File: src/rtl/pulse_tracer_mc_if.sv
// Bus bundle for pulse_tracer_mc: raw inputs, filter controls and filtered outputs.
// The glitch_clr/glitch_flag/glitch_total members exist only when GLITCH_COUNT_EN is defined.
interface pulse_tracer_mc_if #(
  parameter int CHANNELS = 4,
  parameter int CNT_W    = 4
);
  logic [CHANNELS-1:0] noisy_in;
  logic [CNT_W-1:0]    stable_cnt;
  logic [1:0]          edge_mode;
  logic [CHANNELS-1:0] clean_out;
  logic [CHANNELS-1:0] pulse_out;
`ifdef GLITCH_COUNT_EN
  logic                glitch_clr;
  logic [CHANNELS-1:0] glitch_flag;
  logic [7:0]          glitch_total;
`endif

  modport master (
    output noisy_in,
    output stable_cnt,
    output edge_mode,
    input  clean_out,
    input  pulse_out
`ifdef GLITCH_COUNT_EN
    ,
    output glitch_clr,
    input  glitch_flag,
    input  glitch_total
`endif
  );

  modport slave (
    input  noisy_in,
    input  stable_cnt,
    input  edge_mode,
    output clean_out,
    output pulse_out
`ifdef GLITCH_COUNT_EN
    ,
    input  glitch_clr,
    output glitch_flag,
    output glitch_total
`endif
  );
endinterface

File: src/rtl/pulse_tracer_mc.sv
// Multi-channel input conditioner: synchroniser, programmable glitch filter, edge-pulse generator.
// Optional GLITCH_COUNT_EN adds sticky per-channel glitch flags and a saturating glitch counter.
module pulse_tracer_mc #(
  parameter int CHANNELS    = 4,
  parameter int CNT_W       = 4,
  parameter int SYNC_STAGES = 2
) (
  input  logic              clk,
  input  logic              rst_n,
  pulse_tracer_mc_if.slave  bus
);

  logic [CHANNELS-1:0]             sync_r [SYNC_STAGES];
  logic [CHANNELS-1:0]             synced_s;
  logic [CHANNELS-1:0]             clean_r;
  logic [CHANNELS-1:0]             clean_nxt_s;
  logic [CHANNELS-1:0]             pulse_r;
  logic [CHANNELS-1:0]             pulse_nxt_s;
  logic [CHANNELS-1:0]             edge_ev_s;
  logic [CHANNELS-1:0][CNT_W-1:0]  cnt_r;
  logic [CHANNELS-1:0][CNT_W-1:0]  cnt_nxt_s;
`ifdef GLITCH_COUNT_EN
  localparam int SUM_W = 9 + $clog2(CHANNELS + 1);
  logic [CHANNELS-1:0]             glitch_ev_s;
  logic [CHANNELS-1:0]             glitch_flag_r;
  logic [7:0]                      glitch_total_r;
  logic [7:0]                      glitch_total_nxt_s;
  logic [SUM_W-1:0]                glitch_sum_s;
`endif

  // rising says which level the channel is settling to; mode 11 suppresses every pulse
  function automatic logic dir_match(input logic [1:0] mode, input logic rising);
    logic m;
    case (mode)
      2'b00:   m = rising;
      2'b01:   m = ~rising;
      2'b10:   m = 1'b1;
      default: m = 1'b0;
    endcase
    return m;
  endfunction

`ifdef GLITCH_COUNT_EN
  function automatic logic [SUM_W-1:0] popcnt(input logic [CHANNELS-1:0] v);
    logic [SUM_W-1:0] c;
    c = '0;
    for (int i = 0; i < CHANNELS; i++) begin
      c = c + SUM_W'(v[i]);
    end
    return c;
  endfunction
`endif

  assign synced_s = sync_r[SYNC_STAGES-1];

  // Synchroniser chain, one row of flops per stage covering all channels
  always_ff @(posedge clk) begin
    if (!rst_n) begin
      for (int i = 0; i < SYNC_STAGES; i++) begin
        sync_r[i] <= '0;
      end
    end else begin
      sync_r[0] <= bus.noisy_in;
      for (int i = 1; i < SYNC_STAGES; i++) begin
        sync_r[i] <= sync_r[i-1];
      end
    end
  end

  // Qualification: counter never passes stable_cnt, so it cannot wrap
  always_comb begin
    clean_nxt_s = clean_r;
    cnt_nxt_s   = cnt_r;
    pulse_nxt_s = '0;
    edge_ev_s   = '0;
`ifdef GLITCH_COUNT_EN
    glitch_ev_s = '0;
`endif
    for (int ch = 0; ch < CHANNELS; ch++) begin
      if (synced_s[ch] != clean_r[ch]) begin
        if (cnt_r[ch] >= bus.stable_cnt) begin
          clean_nxt_s[ch] = synced_s[ch];
          cnt_nxt_s[ch]   = '0;
          edge_ev_s[ch]   = 1'b1;
        end else begin
          cnt_nxt_s[ch]   = cnt_r[ch] + CNT_W'(1);
        end
      end else begin
        cnt_nxt_s[ch] = '0;
`ifdef GLITCH_COUNT_EN
        glitch_ev_s[ch] = (cnt_r[ch] != '0);
`endif
      end
      pulse_nxt_s[ch] = edge_ev_s[ch] & dir_match(bus.edge_mode, synced_s[ch]);
    end
  end

  // Filter state and registered outputs
  always_ff @(posedge clk) begin
    if (!rst_n) begin
      clean_r <= '0;
      pulse_r <= '0;
      cnt_r   <= '0;
    end else begin
      clean_r <= clean_nxt_s;
      pulse_r <= pulse_nxt_s;
      cnt_r   <= cnt_nxt_s;
    end
  end

  assign bus.clean_out = clean_r;
  assign bus.pulse_out = pulse_r;

`ifdef GLITCH_COUNT_EN
  // Saturating add of this cycle's glitch events; wide enough that the sum cannot overflow
  always_comb begin
    glitch_sum_s = {{(SUM_W-8){1'b0}}, glitch_total_r} + popcnt(glitch_ev_s);
    if (glitch_sum_s > SUM_W'(255)) begin
      glitch_total_nxt_s = 8'hFF;
    end else begin
      glitch_total_nxt_s = glitch_sum_s[7:0];
    end
  end

  // Glitch bookkeeping; clear takes priority over same-cycle events
  always_ff @(posedge clk) begin
    if (!rst_n) begin
      glitch_flag_r  <= '0;
      glitch_total_r <= 8'h00;
    end else if (bus.glitch_clr) begin
      glitch_flag_r  <= '0;
      glitch_total_r <= 8'h00;
    end else begin
      glitch_flag_r  <= glitch_flag_r | glitch_ev_s;
      glitch_total_r <= glitch_total_nxt_s;
    end
  end

  assign bus.glitch_flag  = glitch_flag_r;
  assign bus.glitch_total = glitch_total_r;
`endif

endmodule
File: src/flat_wrapper.sv
// flat-port wrapper written by rule: the top's interface ports become plain ports
module pulse_tracer_mc_flat 
#(
  parameter int CHANNELS    = 4,
  parameter int CNT_W       = 4,
  parameter int SYNC_STAGES = 2
)
  (clk, rst_n, bus_noisy_in, bus_stable_cnt, bus_edge_mode, bus_clean_out, bus_pulse_out);
  pulse_tracer_mc_if #(.CHANNELS(CHANNELS), .CNT_W(CNT_W)) bus_i ();
  input  logic clk;
  input  logic rst_n;
  input wire logic [$bits(bus_i.noisy_in)-1:0] bus_noisy_in;
  input wire logic [$bits(bus_i.stable_cnt)-1:0] bus_stable_cnt;
  input wire logic [$bits(bus_i.edge_mode)-1:0] bus_edge_mode;
  output wire logic [$bits(bus_i.clean_out)-1:0] bus_clean_out;
  output wire logic [$bits(bus_i.pulse_out)-1:0] bus_pulse_out;
  assign bus_i.noisy_in = bus_noisy_in;
  assign bus_i.stable_cnt = bus_stable_cnt;
  assign bus_i.edge_mode = bus_edge_mode;
  assign bus_clean_out = bus_i.clean_out;
  assign bus_pulse_out = bus_i.pulse_out;
  pulse_tracer_mc #(.CHANNELS(CHANNELS), .CNT_W(CNT_W), .SYNC_STAGES(SYNC_STAGES)) u_core (.clk(clk), .rst_n(rst_n), .bus(bus_i));
endmodule
File: config.mk
export PLATFORM = ihp-sg13g2
export DESIGN_NAME = pulse_tracer_mc_flat
export DESIGN_NICKNAME = d
export VERILOG_FILES = /design/src/rtl/pulse_tracer_mc_if.sv /design/src/rtl/pulse_tracer_mc.sv /design/src/flat_wrapper.sv
export SDC_FILE = /design/constraint.sdc
export NUM_CORES = 1
export LEC_CHECK = 0
export CORE_MARGIN = 30
export CORE_UTILIZATION = 27
export DETAILED_ROUTE_END_ITERATION = 12
export DONT_BUFFER_PORTS = 1
export SLEW_MARGIN = 20
export SYNTH_ARGS = -nofsm -noshare
export SYNTH_HDL_FRONTEND = slang
export SYNTH_SLANG_ARGS = --single-unit
export TNS_END_PERCENT = 20
File: constraint.sdc
create_clock -name clk -period 1.7 [get_ports clk]
set_clock_uncertainty 0.2 [all_clocks]
set_input_delay 0.34 -clock clk [delete_from_list [all_inputs] [get_ports clk]]
set_output_delay 0.34 -clock clk [all_outputs]
set_load 0.02 [all_outputs]
======== Word-level counts from Yosys, hierarchy flattened ========
Memories as Yosys holds them, arrays and structs flattened.
Cells that the tools add are included.
storage, ports and cells
  register bits ........................... 24
  bits in latches ......................... 0
  RAM bits ................................ 8
  bits in read-only memories .............. 0
  output and inout port bits .............. 8
  word-level logic and storage cells ...... 64
  memories ................................ 1
memory list
  name           depth  width  read ports  clocked after Yosys merged registers in  wr ports  RTL line               RTL
  u_core.sync_r  2      4      2           0                                        2         pulse_tracer_mc.sv:13  logic [CHANNELS-1:0] sync_r [SYNC_STAGES];
cells by class
  add/subtract/negate cells ............... 4
  multiply operators ...................... 0
  divide/modulo/power cells ............... 0
  order comparisons ....................... 4
  eq/ne operators ......................... 6
  shift operators ......................... 0
  multiplexer cells ....................... 16
  bitwise gates (word level) .............. 15
  reductions and logical operators ........ 9
operator list
  cell                 count
  $add 4x1->4 const B  4
  $ge 4x4->1           4
  $pmux 1 s3           4
  $reduce_or 3->1      4
  $mux 1               10
  $not 1->1            9
  $mux 4               2
  $reduce_and 2->1     4
  $and 1x1->1          4
  $ne 1x1->1           4
  $eq 2x1->1 const B   1
  $eq 2x2->1 const B   1
  $logic_not 2->1      1
  $or 1x1->1           2

======== Longest topological paths before layout ========
Gate-level depths: netlist of the first run.
  word-level depth ........................ 4
  mapped depth ............................ 6
  depth with buffers taken out ............ 5

======== Worst setup path before layout of the first run ========
OpenSTA, ideal clock, no wires.
  kind .................................... input to register
  start point ............................. in bus_stable_cnt[2]
  end point ............................... reg u_core.clean_r[3], in the netlist u_core.bus.clean_out[3]
  library setup time ...................... 122 ps
  data arrival time ....................... 1009 ps
  setup slack ............................. 370 ps
  cell stages on the path ................. 5
  buffers on the path ..................... 1
  cell sequence ........................... buf_8 a221oi_1 nor2_1 a22oi_1 mux2_1
on the way
  word-level cells in the longest chain between the ends .. 2
ends and longest elaborated chain
  element                     RTL line                RTL
  start, declared             flat_wrapper.sv:13      input wire logic [$bits(bus_i.stable_cnt)-1:0] bus_stable_cnt;
  $ge 4x4->1                  pulse_tracer_mc.sv:81   if (cnt_r[ch] >= bus.stable_cnt) begin
  $reduce_and 2->1 (no line)  n/a
  end signal, assigned        pulse_tracer_mc.sv:105  clean_r <= clean_nxt_s;
  end, declared               pulse_tracer_mc.sv:15   logic [CHANNELS-1:0] clean_r;
No other way between the ends.
A chain may end at the register's enable or synchronous reset.

======== Worst setup path in the final report of the first run ========
  start point ............................. reg u_core.cnt_r[2] in the netlist's numbering
  end point ............................... reg u_core.clean_r[0], in the netlist u_core.bus.clean_out[0]
on the way
  word-level cells in the longest chain between the ends .. 2
ends and longest elaborated chain
  element                     RTL line                RTL
  start, declared             pulse_tracer_mc.sv:20   logic [CHANNELS-1:0][CNT_W-1:0] cnt_r;
  start signal, assigned      pulse_tracer_mc.sv:107  cnt_r <= cnt_nxt_s;
  $ge 4x4->1                  pulse_tracer_mc.sv:81
  $reduce_and 2->1 (no line)  n/a
No other way between the ends.

==> results of run 1 <==
-- area by class of cell --
cell class	instances	share of cell area, %
tie	32	6.915
multi-input combinational	119	36.03
clock buffer	9	3.890
inverter	10	1.621
sequential	32	46.68
timing repair buffer	10	4.862
-- worst max-delay path, stage by stage, from the launching register on --
cell	delay, ns
dfrbpq_1	0.23
nor2b_1	0.16
a221oi_1	0.06
a221oi_1	0.30
mux2_1	0.23
and2_1	0.08
-- state kept, by name, summed over array words and instances (netlist names) --
name,cells
u_core.cnt_r,16
u_core.sync_r,8
u_core.bus.clean_out,4
u_core.bus.pulse_out,4
-- worst max path at each step --
stage | startpoint | end | slack (ns) | cells after the start
3_5_place_dp | bus_stable_cnt[3] | u_core.bus.clean_out[0] | 0.17 | 5
6_report | u_core.cnt_r[2] | u_core.bus.clean_out[0] | 0.33 | 5
2_1_floorplan | bus_stable_cnt[2] | u_core.bus.clean_out[3] | 0.37 | 5
5_1_grt | u_core.cnt_r[2] | u_core.bus.clean_out[0] | 0.21 | 5
3_3_place_gp | bus_stable_cnt[3] | u_core.bus.clean_out[0] | 0.19 | 5
4_1_cts | u_core.cnt_r[2] | u_core.bus.clean_out[0] | 0.28 | 5
-- routing by layer --
metal	vias to the layer above	global-route usage, %	routed length, um
Metal4	0	0	16
Metal2	496	5.677	2515
Metal5	-	0	0
Metal3	6	4.903	2384
Metal1	644	-	-
-- cell usage in the layout (no fill, tap or decap), drive strengths merged --
master	count
mux2	2
nor2b	10
nand3	3
a221oi	5
nand2b	12
dfrbpq	32
dlygate4sd3	10
and4	2
a21o	4
nor2	12
a21oi	5
inv	10
and3	2
buf	9
o21ai	6
xor2	5
nand4	1
tiehi	32
and2	11
nor3	14
nand2	12
a22oi	3
xnor2	10
-- timing repair --
action | in CTS | in global routing
endpoints found under the hold margin | 6 | 6
gates resized for setup | 0 | 0
setup endpoints to repair | 0 | 0
hold buffers | 7 | 3
-- per-stage QoR --
step                      util, %  worst slack (ns)  instance area (um2)  power [W]  std cells
after floorplan                 -            0.3697                 3103   0.001093        196
after global placement      29.23            0.1946                 3065   0.001094        193
after detailed placement    29.23            0.1735                 3065   0.001094        193
after CTS                   31.57            0.2783                 3309   0.001476        209
after global routing        32.04            0.2088                 3358   0.001519        212
final                       32.04            0.3314                 3358   0.001465        212
-- kinds of logic (layout without fill, tap and decap cells) --
kind of cell,Yosys count,count (layout),share of synthesized area (%)
compound gates,23,23,8.887
xor+xnor,15,15,7.567
buf+inv,13,29,3.216
flops,32,32,54.48
mux,2,2,1.261
other cells,1,32,0.2522
simple gates,79,79,24.34
-- where the power goes --
group / internal (W) / switching (W)
combinational: 0.0000329 / 0.0000309
sequential: 0.00103 / 0.00000597
clock: 0.000193 / 0.000171
total: 0.00126 / 0.000207
==> impl_metrics.py, run 1 <==
metrics = {
    "logic_synthesis": {
        "yosysTopAreaCell": "dfrbpq_1",
        "avgSynthCellArea_um2": 17.44,
        "synthCells": 165,
        "synthTopCellsByArea": "dfrbpq_1 (54%), xnor2_1 (5.0%), nor3_1 (4.4%)",
        "synth_common_cells": "dfrbpq_1 (32), nor3_1 (14), nand2b_1 (12), nor2_1 (12), and2_1 (11)",
        "yosysUniqueCellTypes": 24,
        "syn_area_um2": 2878,
        "ys.flop_type": "dfrbpq_1",
        "synth-seq-cells": 32,
        "synth_top_area_share_pct": 54.48,
        "yosysMostFrequentCell": "dfrbpq_1",
        "seq_area_frac_synth_pct": 54.48,
        "ys_warn_count": 1,
    },
    "clocking": {
        "clk_pin_slew_ns": 0.04,
        "cts_buffers": 9,
        "htree_levels": 3,
        "cts_setup_buffers": 0,
        "cts_max_path_buffers": 2,
        "ctsRootBufferMaster": "buf_4",
        "clock_latency_ns": 0.22,
        "cts_tree": "built",
        "clkSinkCount": 32,
    },
    "grt": {
        "track_usage_pct": 2.630,
        "antenna_found_initial": 0,
        "overflow": 0,
        "grt_pass1_vias": 1214,
        "grt_pass1_wl_um": 7444,
        "grt_max_degree": 18,
    },
    "power_and_ir_drop": {
        "p_leak_nw": 453.7,
        "ir_worst_vdd_mv": 2.402,
        "p_per_area_nw_per_um2": 436.1,
    },
    "routing": {
        "wl_per_cell_um": 23.19,
        "ant_nets": 0,
        "drc": 0,
        "first_iter_violations": 18,
        "viasPerCell": 5.406,
        "via_count": 1146,
        "wirelength_um": 4917,
        "dr.pass1.iters": 4,
    },
    "worst_hold_path": {
        "worstHoldEndpoint": "u_core.bus.clean_out[1]",
        "hold_start": "rst_n",
        "hold_depth": 2,
        "hold_path.class": "input pin to register",
    },
    "placement": {
        "place.gp.congestion": 0.4873,
        "hpwl_um": 3595,
        "io_buffers": 0,
    },
    "critical_path": {
        "r2r_end": "u_core.bus.clean_out[0]",
        "rr_worst_depth": 5,
        "crit_path_end_kind": "register",
        "worstPathArrival_ns": 1.27,
        "critPathMaxFanout": 5,
        "required_ns": 1.60,
        "r2r_start": "u_core.cnt_r[2]",
        "r2r_slack_ns": 0.33,
        "critPathLaunchType": "register",
        "critPathKind": "register to register",
    },
    "timing": {
        "drv_slew": 0,
        "finalCritPeriodShare_pct": 80.51,
        "tns_ns": 0,
        "fmax_ghz": 0.7307,
        "tightestPinTransition_ns": 0.2977,
        "period_minus_slack_ns": 1.369,
        "hold_ws_ns": 0.05332,
        "slew_headroom_pct": 88.13,
        "rsz0062_at_grt": "no",
        "finalSetupViolations": 0,
        "drv_fanout": 0,
        "hold_viol": 0,
    },
    "layout": {
        "regArea_um2": 1568,
        "drive_above_1_share_pct": 5.189,
        "multiInputGateArea_um2": 1210,
        "syn2layout_area_growth_pct": 16.71,
        "n_fill_cell": 708,
        "diodes": 0,
        "final_nets": 226,
    },
    "floorplanning": {
        "core_um2": 10480,
        "num_rows": 27,
        "num_io_pins": 20,
        "die_area_um2": 26650,
        "n_tap_cell": 0,
        "initial_core_util_pct": 27.45,
        "die_w_um": 163.2,
        "fp.dieH_um": 163.2,
    },
    "status": {
        "outcome": "finished, final reports clean",
    },
    "job": {
        "cap_violations": 0,
    },
}
Power figures use the tool's default switching activity.
==> run 2: changes to the inputs <==
Settings changed: ABC_AREA set to 1.
Clock period 1.7 ns to 1.4 ns, I/O delays scaled along.
==> run 2 against run 1 <==
Design area up 5.1%. Synthesized cell count grew 23%. Critical path type is now input pin to register. Critical path depth down 1. Count of clock-buffer cells in the layout unchanged. Largest cell class unchanged. Sequential share of layout area down 2.3 points. Global-route usage fell by 0.059 points. Core utilization is 0.59 points lower. Non-clock buffer count grew 3. Area after synthesis rose by 6.6%. Clock power increased by 20%.
==> impl_metrics.py, run 2 <==
metrics = {
    "routing": {
        "via_count": 1230,
        "drc": 0,
        "viasPerCell": 4.881,
        "dr.pass1.iters": 4,
        "first_iter_violations": 35,
        "wl_per_cell_um": 19.46,
        "wirelength_um": 4905,
        "ant_nets": 0,
    },
    "logic_synthesis": {
        "synthTopCellsByArea": "dfrbpq_1 (51%), nand2_1 (11%), nor2_1 (8.3%)",
        "synth-simple-area-share_pct": 27.79,
        "yosysTopAreaCell": "dfrbpq_1",
        "synthCells": 203,
        "synth-seq-cells": 32,
        "synth_xor_area_share_pct": 9.935,
        "yosysUniqueCellTypes": 19,
        "synth_common_cells": "nand2_1 (46), nor2_1 (35), dfrbpq_1 (32)",
        "ys.flop_type": "dfrbpq_1",
        "ys_warn_count": 1,
        "synth_top_area_share_pct": 51.09,
        "avgSynthCellArea_um2": 15.11,
        "synth.area.mux_share_pct": 0,
        "syn_area_um2": 3068,
        "seq_area_frac_synth_pct": 51.09,
        "synth-compound-area-share_pct": 3.075,
        "yosysMostFrequentCell": "nand2_1",
        "synth_comb_area_leader": "simple AND/OR/NAND/NOR gates",
    },
    "critical_path": {
        "crit_path_end_kind": "register",
        "critPathKind": "input pin to register",
        "crit_path_top_delay_cell": "dlygate4sd3_1",
        "crit_chain": "dlygate4sd3_1, nand2_1, dlygate4sd3_1, inv_1",
        "path_common_cell": "dlygate4sd3_1",
        "rr_worst_depth": 4,
        "r2r_slack_ns": 0.30,
        "critPathLaunchType": "input pin",
        "critPathMaxFanout": 1,
        "r2r_end": "u_core.cnt_r[2]",
        "cpPeakStageDelay_ns": 0.39,
        "required_ns": 1.30,
        "worstPathArrival_ns": 1.13,
        "cp_num_buf_inv": 3,
        "r2r_start": "u_core.bus.clean_out[0]",
        "cp_top_family": "buffers and inverters",
    },
    "floorplanning": {
        "num_io_pins": 20,
        "die_w_um": 166.6,
        "die_area_um2": 27760,
        "initial_core_util_pct": 27.33,
        "n_tap_cell": 0,
        "fp.dieH_um": 166.6,
        "num_rows": 28,
        "core_um2": 11230,
    },
    "worst_hold_path": {
        "hold_depth": 3,
        "hold_path.class": "input pin to register",
        "hold_start": "bus_edge_mode[1]",
        "worstHoldEndpoint": "u_core.bus.pulse_out[3]",
    },
    "placement": {
        "place.gp.congestion": 0.4784,
        "hpwl_um": 3692,
        "dp_worst_setup_slack_ns": 0.2533,
        "io_buffers": 0,
    },
    "layout": {
        "diodes": 0,
        "regMostFlops": "u_core.cnt_r",
        "top_regs": "u_core.cnt_r (16), u_core.sync_r (8)",
        "n_fill_cell": 751,
        "final_nets": 266,
        "largest_reg_flops": 16,
        "mostFrequentLayoutCells": "nand2_1 (46), nor2_1 (35), dfrbpq_1 (32), tiehi (32), inv_1 (30)",
        "syn2layout_area_growth_pct": 15.08,
        "drive_above_1_share_pct": 5.952,
        "final_common_cell": "nand2_1",
    },
    "clocking": {
        "cts_buffers": 9,
        "cts_tree": "built",
        "cts_max_path_buffers": 2,
        "ctsRootBufferMaster": "buf_4",
        "cts.hold.buffers_added": 9,
        "cts_setup_buffers": 0,
        "clock_latency_ns": 0.22,
        "htree_levels": 3,
        "clk_pin_slew_ns": 0.04,
        "clkSinkCount": 32,
        "cts_resized": 0,
    },
    "grt": {
        "antenna_found_initial": 0,
        "overflow": 0,
        "grt_pass1_vias": 1222,
        "grt_pass1_wl_um": 7704,
        "track_usage_pct": 2.572,
        "grt_max_degree": 15,
    },
    "timing": {
        "period_minus_slack_ns": 1.224,
        "hold_viol": 0,
        "drv_slew": 0,
        "timing.final.ws_setup_ns": 0.1761,
        "rsz0062_at_grt": "no",
        "fmax_ghz": 0.8171,
        "slew_headroom_pct": 91.10,
        "tns_ns": 0,
        "finalSetupViolations": 0,
        "finalCritPeriodShare_pct": 87.42,
        "tightestPinTransition_ns": 0.2232,
        "drv_fanout": 0,
    },
    "power_and_ir_drop": {
        "p_per_area_nw_per_um2": 502.7,
        "ir_worst_vdd_mv": 3.457,
        "p_leak_nw": 491.3,
    },
    "job": {
        "cap_violations": 0,
    },
    "status": {
        "outcome": "finished, final reports clean",
    },
}
run 2: cells by family after synthesis:
family | Yosys count
AO/OA/AOI/OAI | 8
XOR/XNOR | 21
buffers and inverters | 34
flip-flops | 32
other | 1
AND/OR/NAND/NOR | 107
run 2: stage by stage:
stage	utilization, %	power, W	hold slack [ns]	cells	cell area [um2]
final	31.45	0.001775	0.01828	252	3531
after global routing	31.45	0.001841	0.002874	252	3531
after CTS	31.17	0.001790	0.002852	249	3500
after detailed placement	28.70	0.001326	0.04322	231	3222
after global placement	28.70	0.001326	0.04395	231	3222
after floorplan	-	0.001332	0.04123	234	3293
run 2: worst min-delay path: stages:
cell,delay [ns]
o21ai_1,0.05
nand4_1,0.05
nor2b_1,0.03
run 2: final cells by class:
class	instances	area, um2	area share [%]
Sequential cell	32	1568	44.40
Multi-Input combinational cell	136	1252	35.46
Tie cell	32	232.2	6.578
Timing Repair Buffer	13	185.1	5.242
Inverter	30	163.3	4.625
Clock buffer	9	130.6	3.700
run 2: report_power, final:
group	internal, W	switching [W]
sequential	0.00125	0.00000727
combinational	0.0000373	0.0000402
clock	0.000234	0.000203
total	0.00152	0.000251
run 2: routing by layer:
metal | up-vias | track usage [%] | wire, um
Metal2 | 500 | 6.819 | 2877
Metal5 | - | 0 | 0
Metal3 | 16 | 3.813 | 1922
Metal1 | 714 | - | -
Metal4 | 0 | 0 | 105
run 2: how the worst max path moves through the flow:
stage	from	to	slack, ns	cells past startpoint
final	bus_noisy_in[0]	u_core.sync_r[0][0]	0.18	4
after global routing	bus_noisy_in[1]	u_core.sync_r[0][1]	0.17	4
after CTS	rst_n	u_core.bus.clean_out[3]	0.23	3
after detailed placement	bus_stable_cnt[1]	u_core.cnt_r[5]	0.25	6
after global placement	u_core.bus.clean_out[0]	u_core.cnt_r[2]	0.25	4
after floorplan	bus_stable_cnt[3]	u_core.cnt_r[12]	0.34	5
